### src/rtl/uart_link_pkg.sv
// Shared types and constants for the UART link arbiter: FSM state encoding,
// frame mode values and the frame width derivation.
package uart_link_pkg;

    typedef enum logic [2:0] {
        IDLE  = 3'd0,
        SEND  = 3'd1,
        WBUSY = 3'd2,
        WIDLE = 3'd3,
        WRSP  = 3'd4
    } state_e;

    localparam logic MODE_WRITE = 1'b1;
    localparam logic MODE_READ  = 1'b0;

    // Frame = {mode, wdata, addr}
    function automatic int frame_w(input int data_w, input int addr_w);
        return data_w + addr_w + 1;
    endfunction

endpackage

### src/rtl/uart_link_arbiter_rr.sv
// Combinational round-robin winner select: scans rr_ptr, rr_ptr+1, ... modulo
// NUM_REQ and returns the first requester with a pending frame.
module rr_arbiter #(
    parameter  int NUM_REQ = 2,
    localparam int IDX_W   = $clog2(NUM_REQ)
) (
    input  logic [NUM_REQ-1:0] req_valid_i,
    input  logic [IDX_W-1:0]   rr_ptr_i,
    output logic [IDX_W-1:0]   winner_idx_o,
    output logic               any_req_o
);

    logic [IDX_W:0] sum;

    // Walk offsets from far to near so the nearest valid requester wins last.
    always_comb begin
        winner_idx_o = '0;
        any_req_o    = 1'b0;
        sum          = '0;
        for (int off = NUM_REQ - 1; off >= 0; off--) begin
            sum = {1'b0, rr_ptr_i} + (IDX_W + 1)'(off);
            if (sum >= (IDX_W + 1)'(NUM_REQ))
                sum = sum - (IDX_W + 1)'(NUM_REQ);
            if (req_valid_i[sum[IDX_W-1:0]]) begin
                winner_idx_o = sum[IDX_W-1:0];
                any_req_o    = 1'b1;
            end
        end
    end

endmodule

### src/rtl/uart_link_arbiter.sv
// Shares one UART TX/RX pair among NUM_REQ bridge requesters: round-robin grant,
// one frame in flight, read data steered back to the issuer or a timeout reported.
module uart_link_arbiter
    import uart_link_pkg::*;
#(
    parameter  int NUM_REQ     = 2,
    parameter  int DATA_WIDTH  = 8,
    parameter  int ADDR_WIDTH  = 12,
    parameter  int RSP_TIMEOUT = 1000000,
    localparam int FRAME_W     = frame_w(DATA_WIDTH, ADDR_WIDTH)
) (
    input  logic                       clk,
    input  logic                       rstn,
    input  logic [NUM_REQ-1:0]         req_valid,
    input  logic [NUM_REQ*FRAME_W-1:0] req_frame,
    output logic [NUM_REQ-1:0]         req_ack,
    output logic [NUM_REQ-1:0]         rsp_valid,
    output logic [DATA_WIDTH-1:0]      rsp_data,
    output logic                       rsp_err,
    output logic [FRAME_W-1:0]         u_din,
    output logic                       u_en,
    input  logic                       u_tx_busy,
    input  logic                       u_rx_ready,
    input  logic [DATA_WIDTH-1:0]      u_dout
);

    localparam int IDX_W = $clog2(NUM_REQ);
    localparam int CNT_W = $clog2(RSP_TIMEOUT + 1);
    localparam logic [CNT_W-1:0] CNT_LAST = CNT_W'(RSP_TIMEOUT - 1);

    state_e                state_q, state_d;
    logic [IDX_W-1:0]      rr_ptr_q, rr_ptr_d;
    logic [IDX_W-1:0]      owner_q, owner_d;
    logic [FRAME_W-1:0]    frame_q, frame_d;
    logic [CNT_W-1:0]      cnt_q, cnt_d;
    logic [NUM_REQ-1:0]    req_ack_q, req_ack_d;
    logic [NUM_REQ-1:0]    rsp_valid_q, rsp_valid_d;
    logic [DATA_WIDTH-1:0] rsp_data_q, rsp_data_d;
    logic                  rsp_err_q, rsp_err_d;
    logic [FRAME_W-1:0]    u_din_q, u_din_d;
    logic                  u_en_q, u_en_d;

    logic [IDX_W-1:0]      winner_idx;
    logic                  any_req;

    rr_arbiter #(.NUM_REQ(NUM_REQ)) u_rr (
        .req_valid_i  (req_valid),
        .rr_ptr_i     (rr_ptr_q),
        .winner_idx_o (winner_idx),
        .any_req_o    (any_req)
    );

    always_ff @(posedge clk) begin
        if (!rstn) begin
            state_q     <= IDLE;
            rr_ptr_q    <= '0;
            owner_q     <= '0;
            frame_q     <= '0;
            cnt_q       <= '0;
            req_ack_q   <= '0;
            rsp_valid_q <= '0;
            rsp_data_q  <= '0;
            rsp_err_q   <= 1'b0;
            u_din_q     <= '0;
            u_en_q      <= 1'b0;
        end else begin
            state_q     <= state_d;
            rr_ptr_q    <= rr_ptr_d;
            owner_q     <= owner_d;
            frame_q     <= frame_d;
            cnt_q       <= cnt_d;
            req_ack_q   <= req_ack_d;
            rsp_valid_q <= rsp_valid_d;
            rsp_data_q  <= rsp_data_d;
            rsp_err_q   <= rsp_err_d;
            u_din_q     <= u_din_d;
            u_en_q      <= u_en_d;
        end
    end

    always_comb begin
        state_d     = state_q;
        rr_ptr_d    = rr_ptr_q;
        owner_d     = owner_q;
        frame_d     = frame_q;
        cnt_d       = cnt_q;
        u_din_d     = u_din_q;
        req_ack_d   = '0;
        rsp_valid_d = '0;
        rsp_data_d  = '0;
        rsp_err_d   = 1'b0;
        u_en_d      = 1'b0;

        unique case (state_q)
            IDLE: begin
                if (any_req) begin
                    owner_d               = winner_idx;
                    frame_d               = req_frame[int'(winner_idx)*FRAME_W +: FRAME_W];
                    req_ack_d[winner_idx] = 1'b1;
                    rr_ptr_d = (winner_idx == IDX_W'(NUM_REQ - 1)) ? '0 : winner_idx + 1'b1;
                    state_d  = SEND;
                end
            end
            SEND: begin
                u_din_d = frame_q;
                u_en_d  = 1'b1;
                state_d = WBUSY;
            end
            WBUSY: begin
                if (u_tx_busy) state_d = WIDLE;
            end
            WIDLE: begin
                if (!u_tx_busy) begin
                    if (frame_q[FRAME_W-1] == MODE_WRITE) begin
                        state_d = IDLE;
                    end else begin
                        cnt_d   = '0;
                        state_d = WRSP;
                    end
                end
            end
            WRSP: begin
                // Data arriving on the expiry cycle still counts as a good read.
                if (u_rx_ready) begin
                    rsp_valid_d[owner_q] = 1'b1;
                    rsp_data_d           = u_dout;
                    state_d              = IDLE;
                end else if (cnt_q == CNT_LAST) begin
                    rsp_valid_d[owner_q] = 1'b1;
                    rsp_err_d            = 1'b1;
                    state_d              = IDLE;
                end else begin
                    cnt_d = cnt_q + 1'b1;
                end
            end
            default: state_d = IDLE;
        endcase
    end

    assign req_ack   = req_ack_q;
    assign rsp_valid = rsp_valid_q;
    assign rsp_data  = rsp_data_q;
    assign rsp_err   = rsp_err_q;
    assign u_din     = u_din_q;
    assign u_en      = u_en_q;

endmodule

### config.mk
export PLATFORM = ihp-sg13g2
export DESIGN_NAME = uart_link_arbiter
export DESIGN_NICKNAME = d
export VERILOG_FILES = /design/src/rtl/uart_link_pkg.sv /design/src/rtl/uart_link_arbiter_rr.sv /design/src/rtl/uart_link_arbiter.sv
export SDC_FILE = /design/constraint.sdc
export NUM_CORES = 1
export LEC_CHECK = 0
export BUFFER_PORTS_ARGS = -buffer_cell sg13g2_buf_2
export CAP_MARGIN = 20
export CORE_MARGIN = 24
export CORE_UTILIZATION = 54
export DETAILED_ROUTE_END_ITERATION = 6
export PLACE_DENSITY = 0.79
export REMOVE_ABC_BUFFERS = 1
export SLEW_MARGIN = 20
export SYNTH_ARGS = -nofsm -noshare
export SYNTH_HDL_FRONTEND = slang
export SYNTH_SLANG_ARGS = --single-unit
### constraint.sdc
create_clock -name clk -period 1.8 [get_ports clk]
set_clock_uncertainty 0.05 [all_clocks]
set_input_delay 0.54 -clock clk [delete_from_list [all_inputs] [get_ports clk]]
set_output_delay 0.54 -clock clk [all_outputs]
set_load 0.02 [all_outputs]
### Word-level counts from Yosys, hierarchy flattened

Index checks and enable logic that the tools add are counted.
W data, S select, Z words.

* add/sub/neg operators: 5
* multipliers: 1
* $lt $le $gt $ge: 8
* eq/ne operators: 12
* shift-type cells: 1
* multiplexer cells: 31
* bitwise gates (word level): 2
* reduce and logical (&&, ||, !) cells: 11

Operators by type and width (count)
* $mux W20: 4
* $shiftx A42 B7 Y21: 1
* $pmux W20 S2: 1
* $add A20 B1 Y20 const B: 1
* $eq A20 B20 Y1 const B: 1
* $mux W3: 6
* $mux W1: 15
* $pmux W3 S5: 1
* $ne A2 B2 Y1 const B: 6
* $lt A1 B2 Y1 const B: 4
* $eq A3 B2 Y1 const B: 2
* $mul A1 B5 Y6 const B: 1
* $reduce_and A3 Y1: 2
* $reduce_and A5 Y1: 1
* $mux W2: 2
* $reduce_and A2 Y1: 2
* $reduce_and A4 Y1: 1
* $eq A3 B1 Y1 const B: 1
* $eq A3 B3 Y1 const B: 1
* $logic_not A3 Y1: 1
* $ne A3 B3 Y1 const B: 1
* $reduce_or A3 Y1: 1
* $add A1 B1 Y2 const B: 1
* $demux W1 S1: 2
* 8 further kinds: 12

* bits in registers: 81
* input port bits: 56
* output and inout port bits: 35
* word-level logic and storage cells: 82

### Logic depth before layout (Yosys ltp)

Gate-level depths: netlist (run 1).

* word-level depth: 11
* mapped depth: 9
* mapped depth without buffers: 6

### By module

From an unflattened synthesis (run 1), not the netlist that was laid out.

* cells, all modules: 424
* area, all modules: 7373.7 um2

Modules (own cells, without submodules)
* uart_link_arbiter: times used 1, cells each 421, area an instance 7346.5 um2, seq. area each 3968.1 um2
* rr_arbiter: times used 1, cells each 3, area an instance 27.2 um2, seq. area each 0.0 um2

### Worst setup path after synthesis (run 1)

No wires, ideal clock.

* path kind: input -> register
* start point: input port u_tx_busy
* end point: register cnt_q[7]
* library setup time: 0.128 ns
* data arrival time: 1.389 ns
* required time: 1.622 ns
* setup slack: 0.233 ns
* cell stages on the path: 6
* buffers on the path: 1
* path through: or4_1 and2_1 buf_4 nor4_1 nand3b_1 a21oi_1

* longest elaborated chain between the ends: 2

RTL lines
* from (decl): RTL line uart_link_arbiter.sv:22 `input logic u_tx_busy,`
* $ne A2 B2 Y1 (no source line)
* $reduce_and A5 Y1 (no source line)
* to (signal assigned): RTL line uart_link_arbiter.sv:71 `cnt_q <= cnt_d;`
* to (decl): RTL line uart_link_arbiter.sv:35 `logic [CNT_W-1:0] cnt_q, cnt_d;`

Every way passes these cells.
A chain may end at the register's enable or synchronous reset.

### Worst setup path after layout (run 1)

* start point: register state_q[1]
* end point: register cnt_q[10]

* longest elaborated chain between the ends: 3
* elaborated cells on any way between the ends: 9
* classes of those cells: eq/ne: 6; mux: 1; reduce/logical: 2

RTL lines
* from (decl): RTL line uart_link_arbiter.sv:31 `state_e state_q, state_d;`
* from (signal assigned): RTL line uart_link_arbiter.sv:67 `state_q <= state_d;`
* $eq A3 B3 Y1 or $eq A3 B2 Y1 (tied branches): RTL line uart_link_arbiter.sv:94 `unique case (state_q)`
* $ne A2 B2 Y1 (no source line) or $reduce_bool A2 Y1 (tied branches)
* $reduce_and A5 Y1 (no source line)

Several ways; a longest one is shown, not always the timed one.

==> impl_metrics.json, run 1 <==
{
  "ys_ff_latch": 81,
  "ys_seq_area_frac": 0.589,
  "peakVddDrop_v": 0.00586,
  "multi_input_area_um2": 2500,
  "yosysWarnings": 1,
  "cts_tree": "done",
  "die_x_um": 160,
  "n_antenna_cell": 0,
  "ctsResizeCount": 0,
  "status": "finished with violations",
  "min_path_type": "reg -> reg",
  "cts.hold.buffers_added": 0,
  "root_buffer": "buf_4",
  "postSynthAreaPerCell_um2": 17.6,
  "design.core.area_um2": 11800,
  "path_max_fanout": 8,
  "die_area_um2": 25500,
  "drive_gt1_frac": 0.196,
  "vias": 3272,
  "yosys-top-cells-area": "dfrbpq_1 (59%), a21oi_1 (7.9%), nand2_1 (5.5%)",
  "arrival_ns": 1.71,
  "setup_violations": 0,
  "power.density_nw_per_um2": 473,
  "layout_min_cycle_time_ns": 1.55,
  "power_leakage_nw": 231,
  "placed_cell_area_um2": 8240,
  "synthCells": 382,
  "crit_path_end_kind": "register",
  "syn_area_um2": 6740,
  "clock-sinks": 81,
  "final_common_cell": "buf_2",
  "hold_violations": 0,
  "crit_type": "reg -> reg",
  "antenna_found_initial": 0,
  "p_total_w": 0.00412,
  "clock_latency_ns": 0.33,
  "violations": "fanout limit",
  "place_congestion": 0.548,
  "final_cell_mix": "buf_2 (93), dfrbpq_1 (81), tiehi (81)",
  "max_cap_violations": 0,
  "design_area_um2": 8710,
  "grt.overflow.total": 0,
  "drc": 0,
  "htreeDepth": 4,
  "finalNetCount": 646,
  "grt.total_usage": 0.0771,
  "wl_per_cell_um": 23.3,
  "ant_nets": 0,
  "grt_max_degree": 17,
  "synth_top_area_frac": 0.589,
  "wl_um": 14000,
  "numCtsBuffers": 17,
  "dpl.hpwl_um": 11100,
  "drv_fanout": 1,
  "cts_setup_buffers": 0,
  "slew_viol_final": 0,
  "n_fill_cell": 570,
  "vias_per_cell": 5.43,
  "required_ns": 1.95,
  "start_util": 0.572,
  "io_buffers": 90,
  "dr.pass1.iters": 4,
  "slew-limit-headroom": 0.839,
  "drt-initial-drc-count": 259,
  "cts.path.max_buffers": 2,
  "fmaxAchievable_mhz": 644,
  "synth_cell_types": 31,
  "seqCellArea_um2": 3970,
  "io_pins": 91,
  "rsz0062_at_grt": "false",
  "grt_first_pass_wirelength_um": 22400,
  "rows": 28,
  "tap_cells": 0,
  "finalCritPeriodShare": 0.862,
  "clkTransAtPathRegs_ns": 0.03,
  "start_kind": "register",
  "yosysTopAreaCell": "dfrbpq_1",
  "syn2layout_area_growth_pct": 29.3,
  "worst_slew_pin_slew_ns": 0.403,
  "grt_pass1_vias": 3395,
  "dieHeight_um": 160
}
==> per-stage QoR <==
step	hold WS (ns)	instances	worst slack [ns]	utilization	setup TNS, ns
floorplan	0.194	440	-0.178	-	-4.76
global placement	0.208	571	0.170	0.699	0
detailed placement	0.204	571	0.115	0.699	0
CTS	0.221	603	0.284	0.739	0
global route	0.234	603	0.119	0.739	0
finish	0.221	603	0.248	0.739	0
==> power breakdown <==
part	total (W)	internal, W	switching, W
Clock	0.00118	0.000695	0.000488
Sequential	0.00259	0.00255	0.0000336
Combinational	0.000351	0.000149	0.000201
Total	0.00412	0.00340	0.000723
==> path summary, 6_finish.rpt <==
kind	depth (start not counted)	slack, ns	endpoint	start
hold reg to reg	1	0.22	rsp_valid[0]	owner_q
hold / removal	1	0.22	rsp_valid[0]	owner_q
setup reg to reg	8	0.25	cnt_q[10]	state_q[1]
setup / recovery	8	0.25	cnt_q[10]	state_q[1]
==> worst max-delay path, stage by stage (launching register included) <==
cell and delay, ns:
dfrbpq_1 0.27, nand2_1 0.13, nor3_1 0.19, nor4_2 0.12
buf_1 0.14, nor4_1 0.16, buf_1 0.16, nand3b_1 0.12
a21oi_1 0.09
==> sequential cells by signal (all words and copies together), names as in the netlist, 2 cells and up <==
name / flops
cnt_q: 20
frame_q: 21
req_ack: 2
rsp_data: 8
rsp_valid: 2
state_q: 3
u_din: 21
==> cells by family after synthesis <==
family | after synthesis | synth area share
simple gates | 165 | 0.220
compound gates | 95 | 0.134
other cells | 1 | 0.00108
buf+inv | 32 | 0.0388
xor+xnor | 8 | 0.0172
flops | 81 | 0.589
==> cells in the mapped netlist <==
cell type  count
dfrbpq_1      81
a21oi_1       59
nand2_1       51
nand2b_1      24
a22oi_1       21
nor2_1        21
buf_1         18
o21ai_1       14
and2_1        13
inv_1         10
nor3_1         9
xnor2_1        8
nand3_1        7
nand4_1        6
nor2b_1        6
nor4_1         6
nand3b_1       4
and3_1         3
or3_1          3
and4_1         2
buf_4          2
buf_8          2
nor2_2         2
or3_2          2
or4_1          2
a21o_1         1
nand2_2        1
nor3_2         1
nor4_2         1
or2_1          1
tiehi          1
==> per-layer routing <==
| layer | wire, µm | GRT usage |
|---|---|---|
| Metal2 | 7400 | 0.201 |
| Metal3 | 6030 | 0.116 |
| Metal4 | 599 | 0.00140 |
| Metal5 | 0 | 0 |
==> area by class of cell <==
class	count	share of cell area
clock buffers	17	0.0450
flip-flops and latches	81	0.455
inverters	10	0.00625
tie cells	81	0.0675
clock inverters	15	0.00937
repair buffers	131	0.129
multi-input cells	268	0.287
Note: power is estimated with default switching activity, not from simulation.
==> inputs of run 2 (changes only) <==
--- a/config.mk
+++ b/config.mk
@@ -10,7 +10,7 @@
 export CORE_MARGIN = 24
 export CORE_UTILIZATION = 54
 export DETAILED_ROUTE_END_ITERATION = 6
-export PLACE_DENSITY = 0.79
+export PLACE_DENSITY_LB_ADDON = 0.25
 export REMOVE_ABC_BUFFERS = 1
 export SLEW_MARGIN = 20
 export SYNTH_ARGS = -nofsm -noshare
==> run 2 against run 1 <==
Effect of this change: the run still ends with fanout limit unresolved; total power shrank 0.25%; via count is essentially flat; final area shrank 0.27%; critical endpoint is now cnt_q[6]; largest power group unchanged; highest routed layer is now Metal5.
==> impl_metrics.json, run 2 (synthesis gave the netlist of run 1 again) <==
{
  "finalNetCount": 643,
  "min_path_cells": 1,
  "io_buffers": 90,
  "ant_nets": 0,
  "cts_tree": "done",
  "busiest_layer": "Metal2",
  "arrival_ns": 1.73,
  "path_max_fanout": 5,
  "cts.path.max_buffers": 2,
  "rr_worst_depth": 8,
  "grt.total_usage": 0.0762,
  "htreeDepth": 4,
  "seqCellArea_um2": 3970,
  "timing.rr.end": "cnt_q[6]",
  "crit_path_end_kind": "register",
  "syn2layout_area_growth_pct": 28.9,
  "drc": 0,
  "tap_cells": 0,
  "metal4_usage": 0.00192,
  "rsz0062_at_grt": "false",
  "dieHeight_um": 160,
  "setup_violations": 0,
  "max_cap_violations": 0,
  "vias": 3270,
  "dpl.hpwl_um": 11300,
  "numCtsBuffers": 17,
  "fin_setup_tns_ns": 0,
  "crit_type": "reg -> reg",
  "p_int_w": 0.00339,
  "cts_setup_buffers": 0,
  "status": "finished with violations",
  "clkPwrFrac": 0.287,
  "grt_max_degree": 17,
  "p_seq_frac": 0.629,
  "hold_path_end": "rsp_valid[0]",
  "wl_um": 14100,
  "slew_viol_final": 0,
  "finalCritPeriodShare": 0.872,
  "violations": "fanout limit",
  "final_cell_mix": "buf_2 (96), dfrbpq_1 (81), tiehi (81)",
  "multi_input_area_um2": 2500,
  "holdCritStartpoint": "owner_q",
  "swShare": 0.175,
  "layout_min_cycle_time_ns": 1.57,
  "n_antenna_cell": 0,
  "clock-sinks": 81,
  "n_fill_cell": 549,
  "post-route-util": 0.737,
  "place_inst": 568,
  "peakVddDrop_v": 0.0120,
  "cts.hold.buffers_added": 0,
  "antenna_found_initial": 0,
  "start_util": 0.572,
  "rows": 28,
  "hold_violations": 0,
  "slew-limit-headroom": 0.895,
  "vias_per_cell": 5.45,
  "worst_slew_pin_slew_ns": 0.262,
  "r2r-start": "cnt_q[9]",
  "clock_latency_ns": 0.33,
  "power.density_nw_per_um2": 473,
  "required_ns": 1.96,
  "clkTransAtPathRegs_ns": 0.03,
  "fmaxAchievable_mhz": 637,
  "io_pins": 91,
  "p_comb_frac": 0.083,
  "grt.overflow.total": 0,
  "grt_first_pass_wirelength_um": 22200,
  "power_leakage_nw": 236,
  "grt_pass1_vias": 3357,
  "r2r_slack_ns": 0.23,
  "grtUsagemetal2": 0.199,
  "root_buffer": "buf_4",
  "place_congestion": 0.545,
  "die_x_um": 160,
  "metal3_usage": 0.114,
  "drt-initial-drc-count": 316,
  "p_sw_w": 0.000719,
  "instances_no_fill": 600,
  "holdWs_ns": 0.217,
  "ctsResizeCount": 0,
  "drv_fanout": 1,
  "drive_gt1_frac": 0.200,
  "design.core.area_um2": 11800,
  "min_path_type": "reg -> reg",
  "wl_per_cell_um": 23.5,
  "start_kind": "register",
  "final_common_cell": "buf_2",
  "die_area_um2": 25500,
  "dr.pass1.iters": 4
}
[run 2: how the worst max path moves through the flow]
stage	startpoint	endpoint	slack [ns]
after floorplan	req_valid[0]	rr_ptr_q	-0.18
after global placement	u_tx_busy	cnt_q[17]	0.17
after detailed placement	u_tx_busy	cnt_q[17]	0.14
after CTS	cnt_q[9]	cnt_q[6]	0.29
after global routing	cnt_q[9]	cnt_q[6]	0.13
final	cnt_q[9]	cnt_q[6]	0.23
[run 2: final cells by class]
cell class	instances	share of cell area
clock inverter	15	0.00940
inverter	10	0.00626
clock buffer	17	0.0451
timing repair buffer	128	0.127
sequential	81	0.457
multi-input combinational	268	0.288
tie	81	0.0677
[run 2: through the flow]
stage | setup WS [ns] | instance area, µm² | total power (W)
6_report | 0.230 | 8690 | 0.00411
5_1_grt | 0.129 | 8690 | 0.00426
4_1_cts | 0.290 | 8690 | 0.00413
3_5_place_dp | 0.142 | 8220 | 0.00295
3_3_place_gp | 0.173 | 8220 | 0.00294
2_1_floorplan | -0.178 | 7110 | 0.00281
[run 2: critical path, cell delays in order (launching register included)]
cell and delay (ns):
dfrbpq_1 0.21, nor2b_1 0.12, nand4_1 0.25, nor4_2 0.27, buf_1 0.19, nor4_1 0.08, buf_1 0.12, xnor2_1 0.11
nor2_1 0.06
[run 2: per-layer routing]
layer,wire [µm],vias up
Metal5,13,-
Metal4,499,2
Metal3,6040,96
Metal2,7550,1453
Metal1,-,1719
[run 2: power groups by stage]
| stage | clock (W) | sequential, W | combinational (W) |
|---|---|---|---|
| 2_1_floorplan | 0 | 0.00262 | 0.000188 |
| 6_report | 0.00118 | 0.00259 | 0.000343 |
| 3_5_place_dp | 0 | 0.00261 | 0.000340 |
| 4_1_cts | 0.00121 | 0.00259 | 0.000341 |
| 3_3_place_gp | 0 | 0.00261 | 0.000328 |
| 5_1_grt | 0.00128 | 0.00259 | 0.000383 |
==> inputs of run 3 (changes only) <==
--- a/config.mk
+++ b/config.mk
@@ -7,8 +7,9 @@
 export LEC_CHECK = 0
 export BUFFER_PORTS_ARGS = -buffer_cell sg13g2_buf_2
 export CAP_MARGIN = 20
-export CORE_MARGIN = 24
-export CORE_UTILIZATION = 54
+export CELL_PAD_IN_SITES_DETAIL_PLACEMENT = 1
+export CELL_PAD_IN_SITES_GLOBAL_PLACEMENT = 1
+export CORE_UTILIZATION = 43
 export DETAILED_ROUTE_END_ITERATION = 6
 export PLACE_DENSITY_LB_ADDON = 0.25
 export REMOVE_ABC_BUFFERS = 1
==> run 3 against run 2 <==
Effect of this change: the run still ends with fanout limit unresolved; die area increased by 0.60%; sequential cell count unchanged; cell count increased by 1.3%; worst hold slack improved by 0.0038 ns; first-iteration DRC count decreased by 53%; sequential power about the same; core utilization decreased by 16 points; routed wire length increased by 2.8%; clock power about the same; combinational power increased by 6.1%; register-to-register slack improved by 0.03 ns; total power increased by 0.80%; critical endpoint is now cnt_q[12]; largest cell class unchanged; highest routed layer is now Metal4.
==> impl_metrics.json, run 3 (synthesis gave the netlist of run 1 again) <==
{
  "status": "finished with violations",
  "violations": "fanout limit",
  "slew-limit-headroom": 0.863,
  "holdCritStartpoint": "owner_q",
  "power_leakage_nw": 372,
  "clock_latency_ns": 0.33,
  "grt_first_pass_wirelength_um": 23200,
  "io_buffers": 90,
  "cts_tree": "done",
  "slew_viol_final": 0,
  "setup_violations": 0,
  "hold_violations": 0,
  "start_kind": "register",
  "path_max_fanout": 8,
  "rsz0062_at_grt": "false",
  "grt.total_usage": 0.0788,
  "clock-sinks": 81,
  "wl_um": 14500,
  "drt-initial-drc-count": 148,
  "antenna_found_initial": 0,
  "required_ns": 1.96,
  "rows": 32,
  "fmaxAchievable_mhz": 649,
  "worst_slew_pin_slew_ns": 0.345,
  "syn2layout_area_growth_pct": 30.2,
  "design.core.area_um2": 15100,
  "ant_nets": 0,
  "crit_type": "reg -> reg",
  "wl_per_cell_um": 23.8,
  "clkTransAtPathRegs_ns": 0.04,
  "vias": 3216,
  "tap_cells": 0,
  "cts.path.max_buffers": 2,
  "dr.pass1.iters": 4,
  "peakVddDrop_v": 0.00702,
  "drc": 0,
  "dieHeight_um": 160,
  "p_total_w": 0.00414,
  "cts.hold.buffers_added": 0,
  "final_cell_mix": "buf_2 (90), dfrbpq_1 (81), tiehi (81)",
  "power.density_nw_per_um2": 472,
  "max_cap_violations": 0,
  "grt.overflow.total": 0,
  "layout_min_cycle_time_ns": 1.54,
  "finalCritPeriodShare": 0.857,
  "root_buffer": "buf_4",
  "start_util": 0.446,
  "cts_setup_buffers": 0,
  "die_area_um2": 25700,
  "finalNetCount": 651,
  "ctsResizeCount": 0,
  "drv_fanout": 1,
  "post-route-util": 0.581,
  "arrival_ns": 1.70,
  "n_antenna_cell": 0,
  "r2r-start": "state_q[1]",
  "io_pins": 91,
  "crit_path_end_kind": "register",
  "startpoint": "state_q[1]",
  "htreeDepth": 4,
  "grt_max_degree": 17,
  "grt_pass1_vias": 3512,
  "place_congestion": 0.505,
  "vias_per_cell": 5.29,
  "final_common_cell": "buf_2",
  "numCtsBuffers": 17,
  "dpl.hpwl_um": 11600,
  "min_path_type": "reg -> reg",
  "drive_gt1_frac": 0.192,
  "die_x_um": 160
}
==> run 3: cell count changes in the layout (fill, tap and decap cells not counted), sizes merged <==
cell,previous run,this run
buf,145,153
==> run 3: layout make-up <==
cell class | count | area (µm²)
fillers | 1050 | 6320
flip-flops and latches | 81 | 3970
multi-input cells | 268 | 2500
repair buffers | 136 | 1190
tie cells | 81 | 588
clock buffers | 17 | 392
clock inverters | 15 | 81.6
inverters | 10 | 54.4
==> run 3: path summary, 6_finish.rpt <==
kind                                      to  slack [ns]  depth (start not counted)
worst max-delay path               cnt_q[12]        0.26                          8
worst min-delay path            rsp_valid[0]        0.22                          1
worst max register to register     cnt_q[12]        0.26                          8
worst min register to register  rsp_valid[0]        0.22                          1
==> run 3: critical path, stage by stage (launching register included) <==
cell,delay (ns)
dfrbpq_1,0.26
nand2_1,0.12
nor3_1,0.20
nor4_2,0.10
buf_1,0.16
nor4_1,0.17
buf_1,0.17
nand3b_1,0.11
a21oi_1,0.09
==> run 3: metrics by stage <==
stage          hold slack [ns]  instances  setup WS [ns]  instance area (µm²)  setup TNS (ns)
2_1_floorplan            0.194        440         -0.178                 7110           -4.76
3_3_place_gp             0.206        575          0.148                 8300               0
5_1_grt                  0.241        608         0.0626                 8780               0
4_1_cts                  0.223        608          0.271                 8780               0
6_report                 0.221        608          0.258                 8780               0
3_5_place_dp             0.216        576          0.103                 8300               0
==> run 3: where the power goes <==
group	switching, W	total [W]	internal [W]
Clock	0.000495	0.00119	0.000695
Sequential	0.0000361	0.00259	0.00255
Combinational	0.000207	0.000364	0.000157
==> run 3: routing by layer <==
layer	vias to the layer above	wire (µm)	track usage
Metal4	0	139	0
Metal2	1434	8150	0.208
Metal1	1745	-	-
Metal5	-	0	0
Metal3	37	6200	0.118
